==> src/rtl/indicator_scheduler.sv <==
// Round-robin time-share of the 2-bit LED state indicator between N_REQ requesters.
// Optional INDICATOR_PREEMPT_EN: requester 0 aborts any other owner's dwell.
module indicator_scheduler #(
   parameter int                 N_REQ      = 4,
   parameter int                 STATE_W    = 2,
   parameter int                 DWELL      = 8,
   parameter logic [STATE_W-1:0] IDLE_STATE = '0
) (
   input  logic                     clk,
   input  logic                     rst,
   input  logic [N_REQ-1:0]         req,
   input  logic [N_REQ*STATE_W-1:0] req_state,
   output logic [STATE_W-1:0]       state,
   output logic [N_REQ-1:0]         grant,
   output logic                     busy,
   output logic                     done
);

   localparam int PTR_W = (N_REQ > 1) ? $clog2(N_REQ) : 1;
   localparam int CNT_W = $clog2(DWELL) + 1;
   localparam logic [CNT_W-1:0] CNT_LOAD = CNT_W'(DWELL - 1);
   localparam logic [PTR_W-1:0] PTR_LAST = PTR_W'(N_REQ - 1);

   typedef enum logic {IDLE, SHOW} fsm_t;

   fsm_t               fsm;
   logic [PTR_W-1:0]   ptr;
   logic [CNT_W-1:0]   cnt;

   logic               win_vld;
   logic [PTR_W-1:0]   win_idx;
   logic [PTR_W:0]     sum;
   logic [STATE_W-1:0] win_state;
   logic [N_REQ-1:0]   win_grant;
   logic [PTR_W-1:0]   win_ptr;

   // first set req bit at or above ptr, wrapping modulo N_REQ
   always_comb begin
      win_vld = 1'b0;
      win_idx = '0;
      sum     = '0;
      for (int k = 0; k < N_REQ; k++) begin
         sum = {1'b0, ptr} + (PTR_W+1)'(k);
         if (sum >= (PTR_W+1)'(N_REQ)) sum = sum - (PTR_W+1)'(N_REQ);
         if (!win_vld && req[sum[PTR_W-1:0]]) begin
            win_vld = 1'b1;
            win_idx = sum[PTR_W-1:0];
         end
      end
   end

   assign win_state = req_state[win_idx*STATE_W +: STATE_W];
   assign win_grant = N_REQ'(1) << win_idx;
   assign win_ptr   = (win_idx == PTR_LAST) ? '0 : win_idx + 1'b1;

   always_ff @(posedge clk) begin
      if (rst) begin
         fsm   <= IDLE;
         ptr   <= '0;
         cnt   <= '0;
         state <= IDLE_STATE;
         grant <= '0;
         busy  <= 1'b0;
         done  <= 1'b0;
      end else begin
         done <= 1'b0;
         case (fsm)
            IDLE: begin
               if (win_vld) begin
                  fsm   <= SHOW;
                  busy  <= 1'b1;
                  state <= win_state;
                  grant <= win_grant;
                  ptr   <= win_ptr;
                  cnt   <= CNT_LOAD;
                  done  <= (DWELL == 1);
               end
            end
            SHOW: begin
`ifdef INDICATOR_PREEMPT_EN
               if (req[0] && !grant[0]) begin
                  state <= req_state[STATE_W-1:0];
                  grant <= N_REQ'(1);
                  ptr   <= PTR_W'(1);
                  cnt   <= CNT_LOAD;
                  done  <= (DWELL == 1);
               end else
`endif
               if (cnt != '0) begin
                  cnt  <= cnt - 1'b1;
                  done <= (cnt == CNT_W'(1));
               end else if (win_vld) begin
                  // back-to-back regrant; ptr already moved past the old owner
                  state <= win_state;
                  grant <= win_grant;
                  ptr   <= win_ptr;
                  cnt   <= CNT_LOAD;
                  done  <= (DWELL == 1);
               end else begin
                  fsm   <= IDLE;
                  state <= IDLE_STATE;
                  grant <= '0;
                  busy  <= 1'b0;
               end
            end
            default: fsm <= IDLE;
         endcase
      end
   end

endmodule

==> config.mk <==
export PLATFORM = ihp-sg13g2
export DESIGN_NAME = indicator_scheduler
export DESIGN_NICKNAME = d
export VERILOG_FILES = /design/src/rtl/indicator_scheduler.sv
export SDC_FILE = /design/constraint.sdc
export NUM_CORES = 1
export LEC_CHECK = 0
export CAP_MARGIN = 20
export CORE_AREA = 17 17 80 83
export DETAILED_ROUTE_END_ITERATION = 10
export DIE_AREA = 0 0 97 100
export DONT_BUFFER_PORTS = 1
export PLACE_DENSITY = 0.65
export SETUP_SLACK_MARGIN = 0.3
export SYNTH_ARGS = -nofsm -noshare
export SYNTH_HDL_FRONTEND = slang
export SYNTH_SLANG_ARGS = --single-unit
==> constraint.sdc <==
create_clock -name clk -period 2.5 [get_ports clk]
set_input_delay 0.125 -clock clk [delete_from_list [all_inputs] [get_ports clk]]
set_output_delay 0.125 -clock clk [all_outputs]
set_load 0.01 [all_outputs]
Word level (Yosys, flattened, before mapping)
Cells that the tools add are included.
{"block": "classes", "reduce_logical": 9, "n_div": 0, "add_sub_neg": 9, "eq_ne": 5, "n_mul": 0, "n_shift": 2, "order_cmp": 8, "bitwise_logic": 1, "mux": 44}
{"op": "$mux W2", "count": 14}
{"op": "$mux W4", "count": 5}
{"op": "$pmux W4 S2", "count": 2}
{"op": "$mux W1", "count": 14}
{"op": "$lt A2 B3 Y1 const B", "count": 4}
{"op": "$ge A3 B3 Y1 const B", "count": 3}
{"op": "$bmux W1 S2", "count": 4}
{"op": "$pmux W2 S2", "count": 2}
{"op": "$shiftx A8 B4 Y2", "count": 1}
{"op": "$sub A2 B1 Y2 const B", "count": 4}
{"op": "$add A2 B2 Y3 const B", "count": 2}
{"op": "$ne A2 B2 Y1 const B", "count": 3}
{"op": "$pmux W1 S2", "count": 3}
{"op": "$eq A4 B1 Y1 const B", "count": 1}
{"op": "$reduce_bool A4 Y1", "count": 1}
{"op": "$shl A1 B2 Y4 const A", "count": 1}
{"op": "$sub A4 B1 Y4 const B", "count": 1}
{"op": "$add A2 B1 Y3 const B", "count": 1}
{"op": "$ge A2 B3 Y1 const B", "count": 1}
{"op": "$logic_and A1 B1 Y1", "count": 3}
{"op": "$logic_not A1 Y1", "count": 3}
{"op": "$reduce_and A3 Y1", "count": 1}
{"op": "$add A2 B1 Y2 const B", "count": 1}
{"op": "$eq A2 B2 Y1 const B", "count": 1}
{"op": "2 further kinds", "count": 2}
{"block": "totals", "input_bits": 14, "wordCells": 85, "latch_bits": 0, "regBits": 15, "romBits": 0, "ramBits": 0, "memories": 0}

Longest topological paths before layout
Gate-level depths: netlist (run 1).
{"block": "logic_depth", "word_depth": 19, "mapped_depth": 6}

Least setup slack after synthesis (run 1)
No wires, ideal clock.
{"block": "synth_path", "path_kind": "register to register", "startpoint": "register ptr[1]", "endpoint": "register state[0]", "period_less_slack_ps": 1049, "t_arrival_ps": 930, "required_ps": 2381, "path_slack_ps": 1451, "stages_incl_launch_ff": 7, "cell_sequence": "dfrbpq_1 > a21o_1 > a21oi_2 > o21ai_1 > buf_4 > mux4_1 > a21o_1"}
{"block": "synth_via", "elab_chain_cells": 18}
{"element": "from (decl)", "line_no": "27", "source": "logic [PTR_W-1:0] ptr;"}
{"element": "from (signal assigned)", "line_no": "74", "source": "ptr <= win_ptr;"}
{"element": "from (signal assigned)", "line_no": "96", "source": "ptr <= win_ptr;"}
{"element": "parallel branches: the longest is 18 deep, another holds $add A2 B1 Y3"}
{"element": "to (signal assigned)", "line_no": "72", "source": "state <= win_state;"}
{"element": "to (signal assigned)", "line_no": "94", "source": "state <= win_state;"}
{"element": "to (decl)", "line_no": "13", "source": "output logic [STATE_W-1:0] state,"}
Parallel ways; which one is timed is not known. The select of a mux whose other input is x is not followed.
A chain may end at the register's enable or synchronous reset.

Final worst setup path (run 1)
Ends and elaborated chain as after synthesis.

==> run metrics, run 1 <==
placed inst area 1610 sq um; Clock Skews 0.00461 ns; Power Density 316 nW/um^2; max_cap viols 0; post-synthesis xor/xnor area fraction 1.89%; Sum Neg Setup Slack 0 ns; FF+latch count, synth 15; routed vias/inst 5.81; PortBufs 0; Tapcells 0; Worst setup EP type flop; final hold vios 0; status finished clean; die footprint between 9000 and 10000 sq um; Die Span X 97 um; clk slew on worst S/H paths 0.05 ns; Simple-Gate Fraction of Synth Area 21.4%; critical path's most frequent cell a21o_1; Final Max Tran Viols 0; depth of the CTS H-tree 2; Post-Syn Area 1530 sq um; Yosys warning count 1; Setup violations, final 0; Tcrit/Tclk final a little over half; hpwl dp 2020 um; Synth Instances 90; post-route ant nets 0; largest net degree at the start of global routing 12; Metal3 wire len 1060 um; fill count 239; # nets final 125; slowest cell delay on critical path 0.36 ns; Fin Hold WS 0.0799 ns; cell area after layout 1690 sq um; crit path DAT 1.42 ns; Top FF cell, synth dfrbpq_1; startpoint types flop; Synth cell types 30; post-synthesis mux area share 7.33%; commonest cells after routing, fill and taps aside dfrbpq_1 (15), tiehi (15), a21oi_1 (10), nor2_1 (9), inv_1 (8); Area Overhead vs Synth 10.0%; Site Rows 16; layout cell share with drive strength beyond 1 9.09%; gpl congestion 0.461; Routed WL per cell about 24 um; WL Metal4 roughly 10 um; critical path cell sequence a21o_1 > a21oi_2 > o21ai_1 > mux4_1 > a21o_1; Final Power 533 uW; VDD IR max between 1 and 1.5 mV; Final min period 1.34 ns; Lkg Pwr about 0.13 uW; critical path's top delay family compound AO/OA/AOI/OAI gates; Die H 100 um; wirelength, routed 2640 um; Max-slew headroom between 80% and 90%; CP bufs+invs 0; clock buffer count from CTS 5; WL Metal2 1570 um; # diodes 0; f_max 747 MHz; drt first pass iters 3; global-route usage over all layers 4.41%; Root Buffer buf_2; RSZ-0062 raised after global routing false; initial antenna violation count 0; first-pass GRT wire length 4310 um; Worst Path Required around 2.6 ns; CTS sink cnt 15; slowest stage cell, crit path o21ai_1; core area 3770 sq um; min-delay worst type input port to flop; Initial Util about 41%; max-fanout violation count 0; crit path kind flop to flop; post-route insts no fill 110; placed cell count 102; Iteration-0 DRC Markers roughly 80; main combinational cell family by area after synthesis simple AND/OR/NAND/NOR gates; CTS max path bufs 2; Mean Syn Cell Area 17.1 sq um; Residual DRC 0; top sig layer Metal4; I/O pin cnt 22; compound-gate portion of the synthesized area between 10% and 20%; grt ovf 0; Vias approximately 640; CTS tree done; actual slew at the worst max-slew pin 0.443 ns; vias in the first global route 665; sequential fraction of the synthesis area 47.9%; maximum fanout along the worst path 7; Worst-Skew Late Latency approximately 0.19 ns
[final timing paths]
kind | endpoint | from | slack (ns) | cells after the start
hold / removal | busy$_SDFFE_PP0P_ | rst | 0.08 | 3
setup / recovery | state[0]$_SDFFE_PP0P_ | ptr[1]$_SDFFE_PP0P_ | 1.16 | 5
hold reg to reg | cnt[3]$_SDFF_PP0_ | cnt[3]$_SDFF_PP0_ | 0.33 | 2
setup reg to reg | state[0]$_SDFFE_PP0P_ | ptr[1]$_SDFFE_PP0P_ | 1.16 | 5
[metal layers]
layer,track usage [%],up-vias
Metal5,0,-
Metal4,0,0
Metal3,6.34,2
Metal2,12.2,280
Metal1,-,357
[cell usage after synthesis (all sizes together), types with 4 or more instances]
cell    count  area [sq um]
dfrbpq     15           735
a21oi      11           105
nor2        9          65.3
inv         7          38.1
nand2       7          54.4
o21ai       6          54.4
a21o        5          63.5
nor4        4          65.3
[cells by family after synthesis]
group,Yosys count
AO/OA/AOI/OAI,25
flip-flops,15
AND/OR/NAND/NOR,34
other,1
buffers and inverters,9
multiplexers,4
XOR/XNOR,2
[what timing repair did]
action / 4_1_cts / 5_1_grt
hold endpoints to repair: 11 / 0
resized for setup: 0 / 0
setup endpoints to repair: 0 / 0
hold buffers: 1 / 0
setup buffers: 0 / 0
[area by class of cell]
type / count / area, sq um / share of cell area [%]
Timing Repair Buffer: 2 / 23.6 / 1.40
Clock buffer: 5 / 45.4 / 2.69
Multi-Input combinational cell: 65 / 733 / 43.4
Clock inverter: 1 / 5.44 / 0.322
Inverter: 7 / 38.1 / 2.26
Tie cell: 15 / 109 / 6.44
Sequential cell: 15 / 735 / 43.5
[worst min-delay path, stage by stage]
cell and delay (ns):
inv_1 0.04, o21ai_1 0.04, a21oi_1 0.03
[power breakdown]
| part | internal [uW] | switching [uW] | total, uW |
|---|---|---|---|
| logic | 36.5 | 36.2 | 72.8 |
| registers | 350 | 15.9 | 366 |
| clock network | 40.7 | 54.0 | 94.7 |
| total | 427 | 106 | 533 |
[state kept, by name (all words and copies together) (netlist names)]
register,flops
cnt,4
grant,4
ptr,2
state,2
busy,1
done,1
fsm,1
[metrics by stage]
step	setup slack [ns]	util (%)
3_5_place_dp	1.16	42.8
4_1_cts	1.16	44.6
6_report	1.16	44.8
2_1_floorplan	1.45	-
5_1_grt	1.06	44.8
3_3_place_gp	1.19	42.8
Power figures use the tool's default switching activity.
==> run 2: changes to the inputs <==
--- a/config.mk
+++ b/config.mk
@@ -10,7 +10,7 @@
 export DETAILED_ROUTE_END_ITERATION = 10
 export DIE_AREA = 0 0 97 100
 export DONT_BUFFER_PORTS = 1
-export PLACE_DENSITY = 0.65
+export PLACE_DENSITY = 0.67
 export SETUP_SLACK_MARGIN = 0.3
 export SYNTH_ARGS = -nofsm -noshare
 export SYNTH_HDL_FRONTEND = slang
==> constraint.sdc (replaced) <==
create_clock -name clk -period 1.2 [get_ports clk]
set_input_delay 0.06 -clock clk [delete_from_list [all_inputs] [get_ports clk]]
set_output_delay 0.06 -clock clk [all_outputs]
set_load 0.01 [all_outputs]
==> run 2 against run 1 <==
Total power up 130%. Utilization up 7.3 points. Cell count up 25%. Combinational power rose to 3.1 times the previous value. Clock skew up 0.0048 ns. Fmax up 26%. Count of clock-buffer cells in the layout up 2. Flip-flop and latch count unchanged. Sequential power up 110%. Critical path depth up 1. Sequential share of layout area down 5.6 points. Critical path type unchanged. Critical endpoint unchanged.
==> run metrics, run 2 (same netlist as run 1, synthesis figures left out) <==
fill count 226 (-5.4%); wirelength, routed 3430 um (+30%); Setup violations, final 0 (unchanged); Power Density 616 nW/um^2 (+95%); Tcrit/Tclk final 88.7% (+35 points); hpwl dp 2090 um (+3.4%); R2R Setup Slk 0.14 ns (-1.03 ns); largest net degree at the start of global routing 12 (unchanged); Final Power 1210 uW (+130%); Max-slew headroom 89.2% (+6.9 points); Area Overhead vs Synth 28.0%; commonest cells after routing, fill and taps aside buf_1 (23), tiehi (15), dfrbpq_1 (9), buf_2 (9); Initial Util 40.7% (unchanged); CTS tree done; first-pass GRT wire length 5000 um (+16%); RSZ-0062 raised after global routing true; Sequential Power Share 63.1% (-5.5 points); die footprint 9700 sq um (unchanged); Combinational Power Share 18.8% (+5.2 points); r2r endpoint state[0]$_SDFFE_PP0P_; post-route ant nets 0 (unchanged); commonest non-fill, non-tap cell in the layout buf_1; # diodes 0 (unchanged); f_max 939 MHz (+26%); startpoint types flop; Worst setup startpoint ptr[1]$_SDFFE_PP0P_; clk slew on worst S/H paths 0.06 ns (about the same); Internal Power 956 uW (+120%); capture point of the worst path state[0]$_SDFFE_PP0P_; gpl congestion 0.456 (-0.93%); routed vias/inst 5.83 (+0.29%); Tapcells 0 (unchanged); Final Max Tran Viols 0 (unchanged); global-route usage over all layers 4.95% (+0.53 points); actual slew at the worst max-slew pin 0.271 ns (-0.173 ns); grt ovf 0 (unchanged); initial antenna violation count 0 (unchanged); Lkg Pwr 0.120 uW (-9.9%); clock buffer count from CTS 5 (unchanged); Psw 255 uW (+140%); CTS max path bufs 2 (unchanged); Worst-Skew Late Latency 0.18 ns (about the same); max-fanout violation count 0 (unchanged); # nets final 151 (+21%); Worst Path Required 1.28 ns (-1.30 ns); Sum Neg Setup Slack 0 ns (unchanged); Worst setup EP type flop; biggest regs cnt x4, grant x4; Die H 100 um (unchanged); vias in the first global route 789 (+19%); Clock Skews 0.00942 ns (+0.00480 ns); VDD IR max 3.31 mV (+120%); Iteration-0 DRC Markers 115 (+40%); Site Rows 16 (unchanged); crit path kind flop to flop; Die Span X 97 um (unchanged); PortBufs 0 (unchanged); Final min period 1.06 ns (-0.274 ns); Reg2Reg Depth 6 (+1); CTS sink cnt 15 (unchanged); status finished clean; Clock Power Share 18.1% (+0.3 points); core area 3770 sq um (unchanged); maximum fanout along the worst path 4 (-3); Root Buffer buf_2; sw frac 21.1% (+1.2 points); I/O pin cnt 22 (unchanged); min-delay worst type input port to flop; layout cell share with drive strength beyond 1 21.7% (+13 points); placed cell count 105 (+2.9%); crit path DAT 1.14 ns (-0.28 ns); Routed WL per cell 24.8 um (+3.3%); r2r startpoint ptr[1]$_SDFFE_PP0P_; post-route insts no fill 138 (+25%); drt first pass iters 4 (+1); Vias 804 (+26%); max_cap viols 0 (unchanged); Residual DRC 0 (unchanged); final hold vios 0 (unchanged); depth of the CTS H-tree 2 (unchanged)
## run 2: worst min-delay path by stage
stage,start,cells past startpoint,to
after floorplan,rst,1,cnt[3]$_SDFF_PP0_
after global placement,rst,1,cnt[0]$_SDFF_PP0_
after detailed placement,rst,1,cnt[0]$_SDFF_PP0_
after CTS,rst,3,busy$_SDFFE_PP0P_
after global routing,rst,3,busy$_SDFFE_PP0P_
final,rst,3,busy$_SDFFE_PP0P_
## run 2: cell type report
class                      instances  area (sq um)  share of cell area, %
sequential                        15           746                   38.0
inverter                           7          38.1                   1.94
multi-input combinational         65           764                   38.9
timing repair buffer              28           243                   12.4
clock inverter                     1          5.44                  0.277
clock buffer                       7          59.9                   3.05
tie                               15           109                   5.54
## run 2: worst max-delay path, cell delays in order (launching register included)
cell,delay [ns]
dfrbpq_2,0.20
a21o_1,0.12
a21oi_2,0.06
o21ai_1,0.10
buf_4,0.13
mux4_1,0.22
a21o_1,0.12
## run 2: routing by layer
metal / GRT usage [%] / routed length [um]
Metal2: 14.3 / 2150
Metal3: 6.68 / 1180
Metal4: 0 / 103
Metal5: 0 / 0
## run 2: repair_timing
item	CTS	global route
resized for setup	10	7
setup buffers	16	7
hold buffers	1	0
endpoints found under the hold margin	11	0
endpoints found under the setup margin	9	12
pin swaps	14	11
## run 2: through the flow
stage | hold slack, ns | instance area [sq um] | util, % | setup WS [ns]
final | 0.0255 | 1970 | 52.1 | 0.135
after global routing | 0.0158 | 1970 | 52.1 | 0.0886
after CTS | 0.00987 | 1890 | 50.0 | 0.170
after detailed placement | 0.122 | 1640 | 43.6 | 0.116
after global placement | 0.122 | 1640 | 43.6 | 0.137
after floorplan | 0.121 | 1640 | - | 0.178
## run 2: power groups by stage
stage	combinational (uW)	sequential, uW	clock (uW)
floorplan	134	765	0
global placement	149	771	0
detailed placement	151	773	0
CTS	200	763	227
global route	252	767	254
finish	228	764	219
==> run 3: changes to the inputs <==
--- a/config.mk
+++ b/config.mk
@@ -7,6 +7,7 @@
 export LEC_CHECK = 0
 export CAP_MARGIN = 20
 export CORE_AREA = 17 17 80 83
+export CTS_BUF_LIST = sg13g2_buf_4 sg13g2_buf_8
 export DETAILED_ROUTE_END_ITERATION = 10
 export DIE_AREA = 0 0 97 100
 export DONT_BUFFER_PORTS = 1
==> run 3 against run 2 <==
Non-clock buffer count down 6. Critical endpoint unchanged. Register-to-register slack hardly changed. Fmax up 0.50%. Setup slack improved by 0.0053 ns. Total power grew 5.2%. Die area unchanged. Utilization is 0.24 points lower. Clock power increased by 29%. Critical path depth unchanged. Wire length fell by 3.6%. Clock skew down 0.0031 ns. Combinational power about the same.
==> run metrics, run 3 (same netlist as run 1, synthesis figures left out) <==
final setup margin 0.140 ns (+0.00527 ns); initial antenna violation count 0 (unchanged); Psw 260 uW (+1.7%); CP bufs+invs 1 (unchanged); fill count 218 (-3.5%); post-route insts no fill 132 (-4.3%); Initial Util 40.7% (unchanged); status finished clean; Reg2Reg Depth 6 (unchanged); Iteration-0 DRC Markers 94 (-18%); Worst-Skew Late Latency 0.18 ns (about the same); Clock Skews 0.00629 ns (-0.00313 ns); Site Rows 16 (unchanged); CTS sink cnt 15 (unchanged); crit path kind flop to flop; r2r startpoint ptr[1]$_SDFFE_PP0P_; I/O pin cnt 22 (unchanged); Sequential Power Share 60.1% (-3.0 points); core area 3770 sq um (unchanged); placed inst area 1640 sq um (unchanged); Tapcells 0 (unchanged); RSZ-0062 raised after global routing true; r2r endpoint state[0]$_SDFFE_PP0P_; Residual DRC 0 (unchanged); wirelength, routed 3300 um (-3.6%); vias in the first global route 767 (-2.8%); startpoint types flop; Tcrit/Tclk final 88.3% (-0.44 points); global-route usage over all layers 4.83% (-0.12 points); first-pass GRT wire length 4860 um (-2.9%); Setup violations, final 0 (unchanged); Internal Power 1010 uW (+6.1%); Worst setup startpoint ptr[1]$_SDFFE_PP0P_; VDD IR max 3.95 mV (+19%); commonest non-fill, non-tap cell in the layout buf_1; f_max 944 MHz (+0.50%); crit path DAT 1.13 ns (about the same); register area 744 sq um (-0.24%); cell area after layout 1960 sq um (-0.46%); CTS tree done; slowest stage cell, crit path mux4_1; layout cell share with drive strength beyond 1 21.2% (-0.53 points); CTS max path bufs 2 (unchanged); Final min period 1.06 ns (-0.00527 ns); actual slew at the worst max-slew pin 0.258 ns (-0.0122 ns); capture point of the worst path state[0]$_SDFFE_PP0P_; pre-CTS setup slack 0.116 ns (unchanged); Max-slew headroom 89.7% (+0.49 points); placed cell count 105 (unchanged); largest net degree at the start of global routing 12 (unchanged); maximum fanout along the worst path 4 (unchanged); routed vias/inst 5.85 (+0.38%); critical path's top delay family compound AO/OA/AOI/OAI gates; drt first pass iters 4 (unchanged); sw frac 20.4% (-0.70 points); Power Density 651 nW/um^2 (+5.7%); Die Span X 97 um (unchanged); area of the multi-input gates 764 sq um (unchanged); Final Max Tran Viols 0 (unchanged); Routed WL per cell 25.0 um (+0.76%); R2R Setup Slk 0.14 ns (about the same); Sum Neg Setup Slack 0 ns (unchanged); clk slew on worst S/H paths 0.04 ns (-0.02 ns); depth of the CTS H-tree 2 (unchanged); Area Overhead vs Synth 27.4%; Die H 100 um (unchanged); min-delay worst type input port to flop; Worst Path Required 1.27 ns (about the same); Worst path depth 6 (unchanged); hpwl dp 2090 um (unchanged); critical path cell sequence a21o_1 > a21oi_2 > o21ai_1 > buf_4 > mux4_1 > a21o_1; gpl congestion 0.456 (unchanged); clock buffer count from CTS 5 (unchanged); Combinational Power Share 17.7% (-1.1 points); commonest cells after routing, fill and taps aside buf_1 (16), tiehi (15), inv_1 (10), dfrbpq_1 (10), a21oi_1 (8); # diodes 0 (unchanged); Vias 772 (-4.0%); final hold vios 0 (unchanged); Root Buffer buf_4; Lkg Pwr 0.123 uW (+2.3%); slowest cell delay on critical path 0.22 ns (about the same); Clock Power Share 22.2% (+4.1 points); critical path's most frequent cell a21o_1; max-fanout violation count 0 (unchanged); die footprint 9700 sq um (unchanged); Util after Layout 51.8% (-0.24 points); post-route ant nets 0 (unchanged); Worst setup EP type flop; PortBufs 0 (unchanged); # nets final 145 (-4.0%); max_cap viols 0 (unchanged); grt ovf 0 (unchanged); biggest regs cnt x4, grant x4
-- run 3: layout make-up --
class                   instances  share of cell area [%]
clock buffers                   5                    3.71
clock inverters                 3                   0.835
inverters                       7                    1.95
multi-input cells              65                    39.1
flip-flops and latches         15                    38.0
tie cells                      15                    5.57
repair buffers                 22                    10.9
-- run 3: metrics by stage --
stage	total power, uW	hold WS [ns]
3_5_place_dp	924	0.122
2_1_floorplan	898	0.121
5_1_grt	1330	0.0311
3_3_place_gp	920	0.122
6_report	1270	0.0171
4_1_cts	1260	0.0108
-- run 3: worst min-delay path by stage --
stage / cells after the start / endpoint / startpoint
floorplan: 1 / cnt[3]$_SDFF_PP0_ / rst
global placement: 1 / cnt[0]$_SDFF_PP0_ / rst
detailed placement: 1 / cnt[0]$_SDFF_PP0_ / rst
CTS: 3 / busy$_SDFFE_PP0P_ / rst
global route: 3 / busy$_SDFFE_PP0P_ / rst
finish: 3 / busy$_SDFFE_PP0P_ / rst
-- run 3: power by group through the flow --
| stage | clock (uW) | combinational [uW] | sequential [uW] |
|---|---|---|---|
| floorplan | 0 | 134 | 765 |
| global placement | 0 | 149 | 771 |
| detailed placement | 0 | 151 | 773 |
| CTS | 294 | 198 | 767 |
| global route | 318 | 246 | 770 |
| finish | 283 | 225 | 766 |
-- run 3: layer usage --
layer | global-route usage (%) | wire length (um) | part of all wire [%] | vias up
Metal1 | - | - | - | 402
Metal2 | 14.1 | 2060 | 62 | 350
Metal3 | 6.42 | 1130 | 34 | 20
Metal4 | 0 | 118 | 3.6 | 0
Metal5 | 0 | 0 | 0 | -
-- run 3: what timing repair did --
item | 4_1_cts | 5_1_grt
setup buffers | 13 | 4
pin swaps | 14 | 8
resized for setup | 13 | 3
setup endpoints to repair | 9 | 11
hold endpoints to repair | 11 | 0
hold buffers | 1 | 0
-- run 3: tightest hold or removal path, delay by kind of cell --
family,cells,cell delay [ns]
AOI/OAI and AO/OA,2,0.07
buffers and inverters,1,0.04
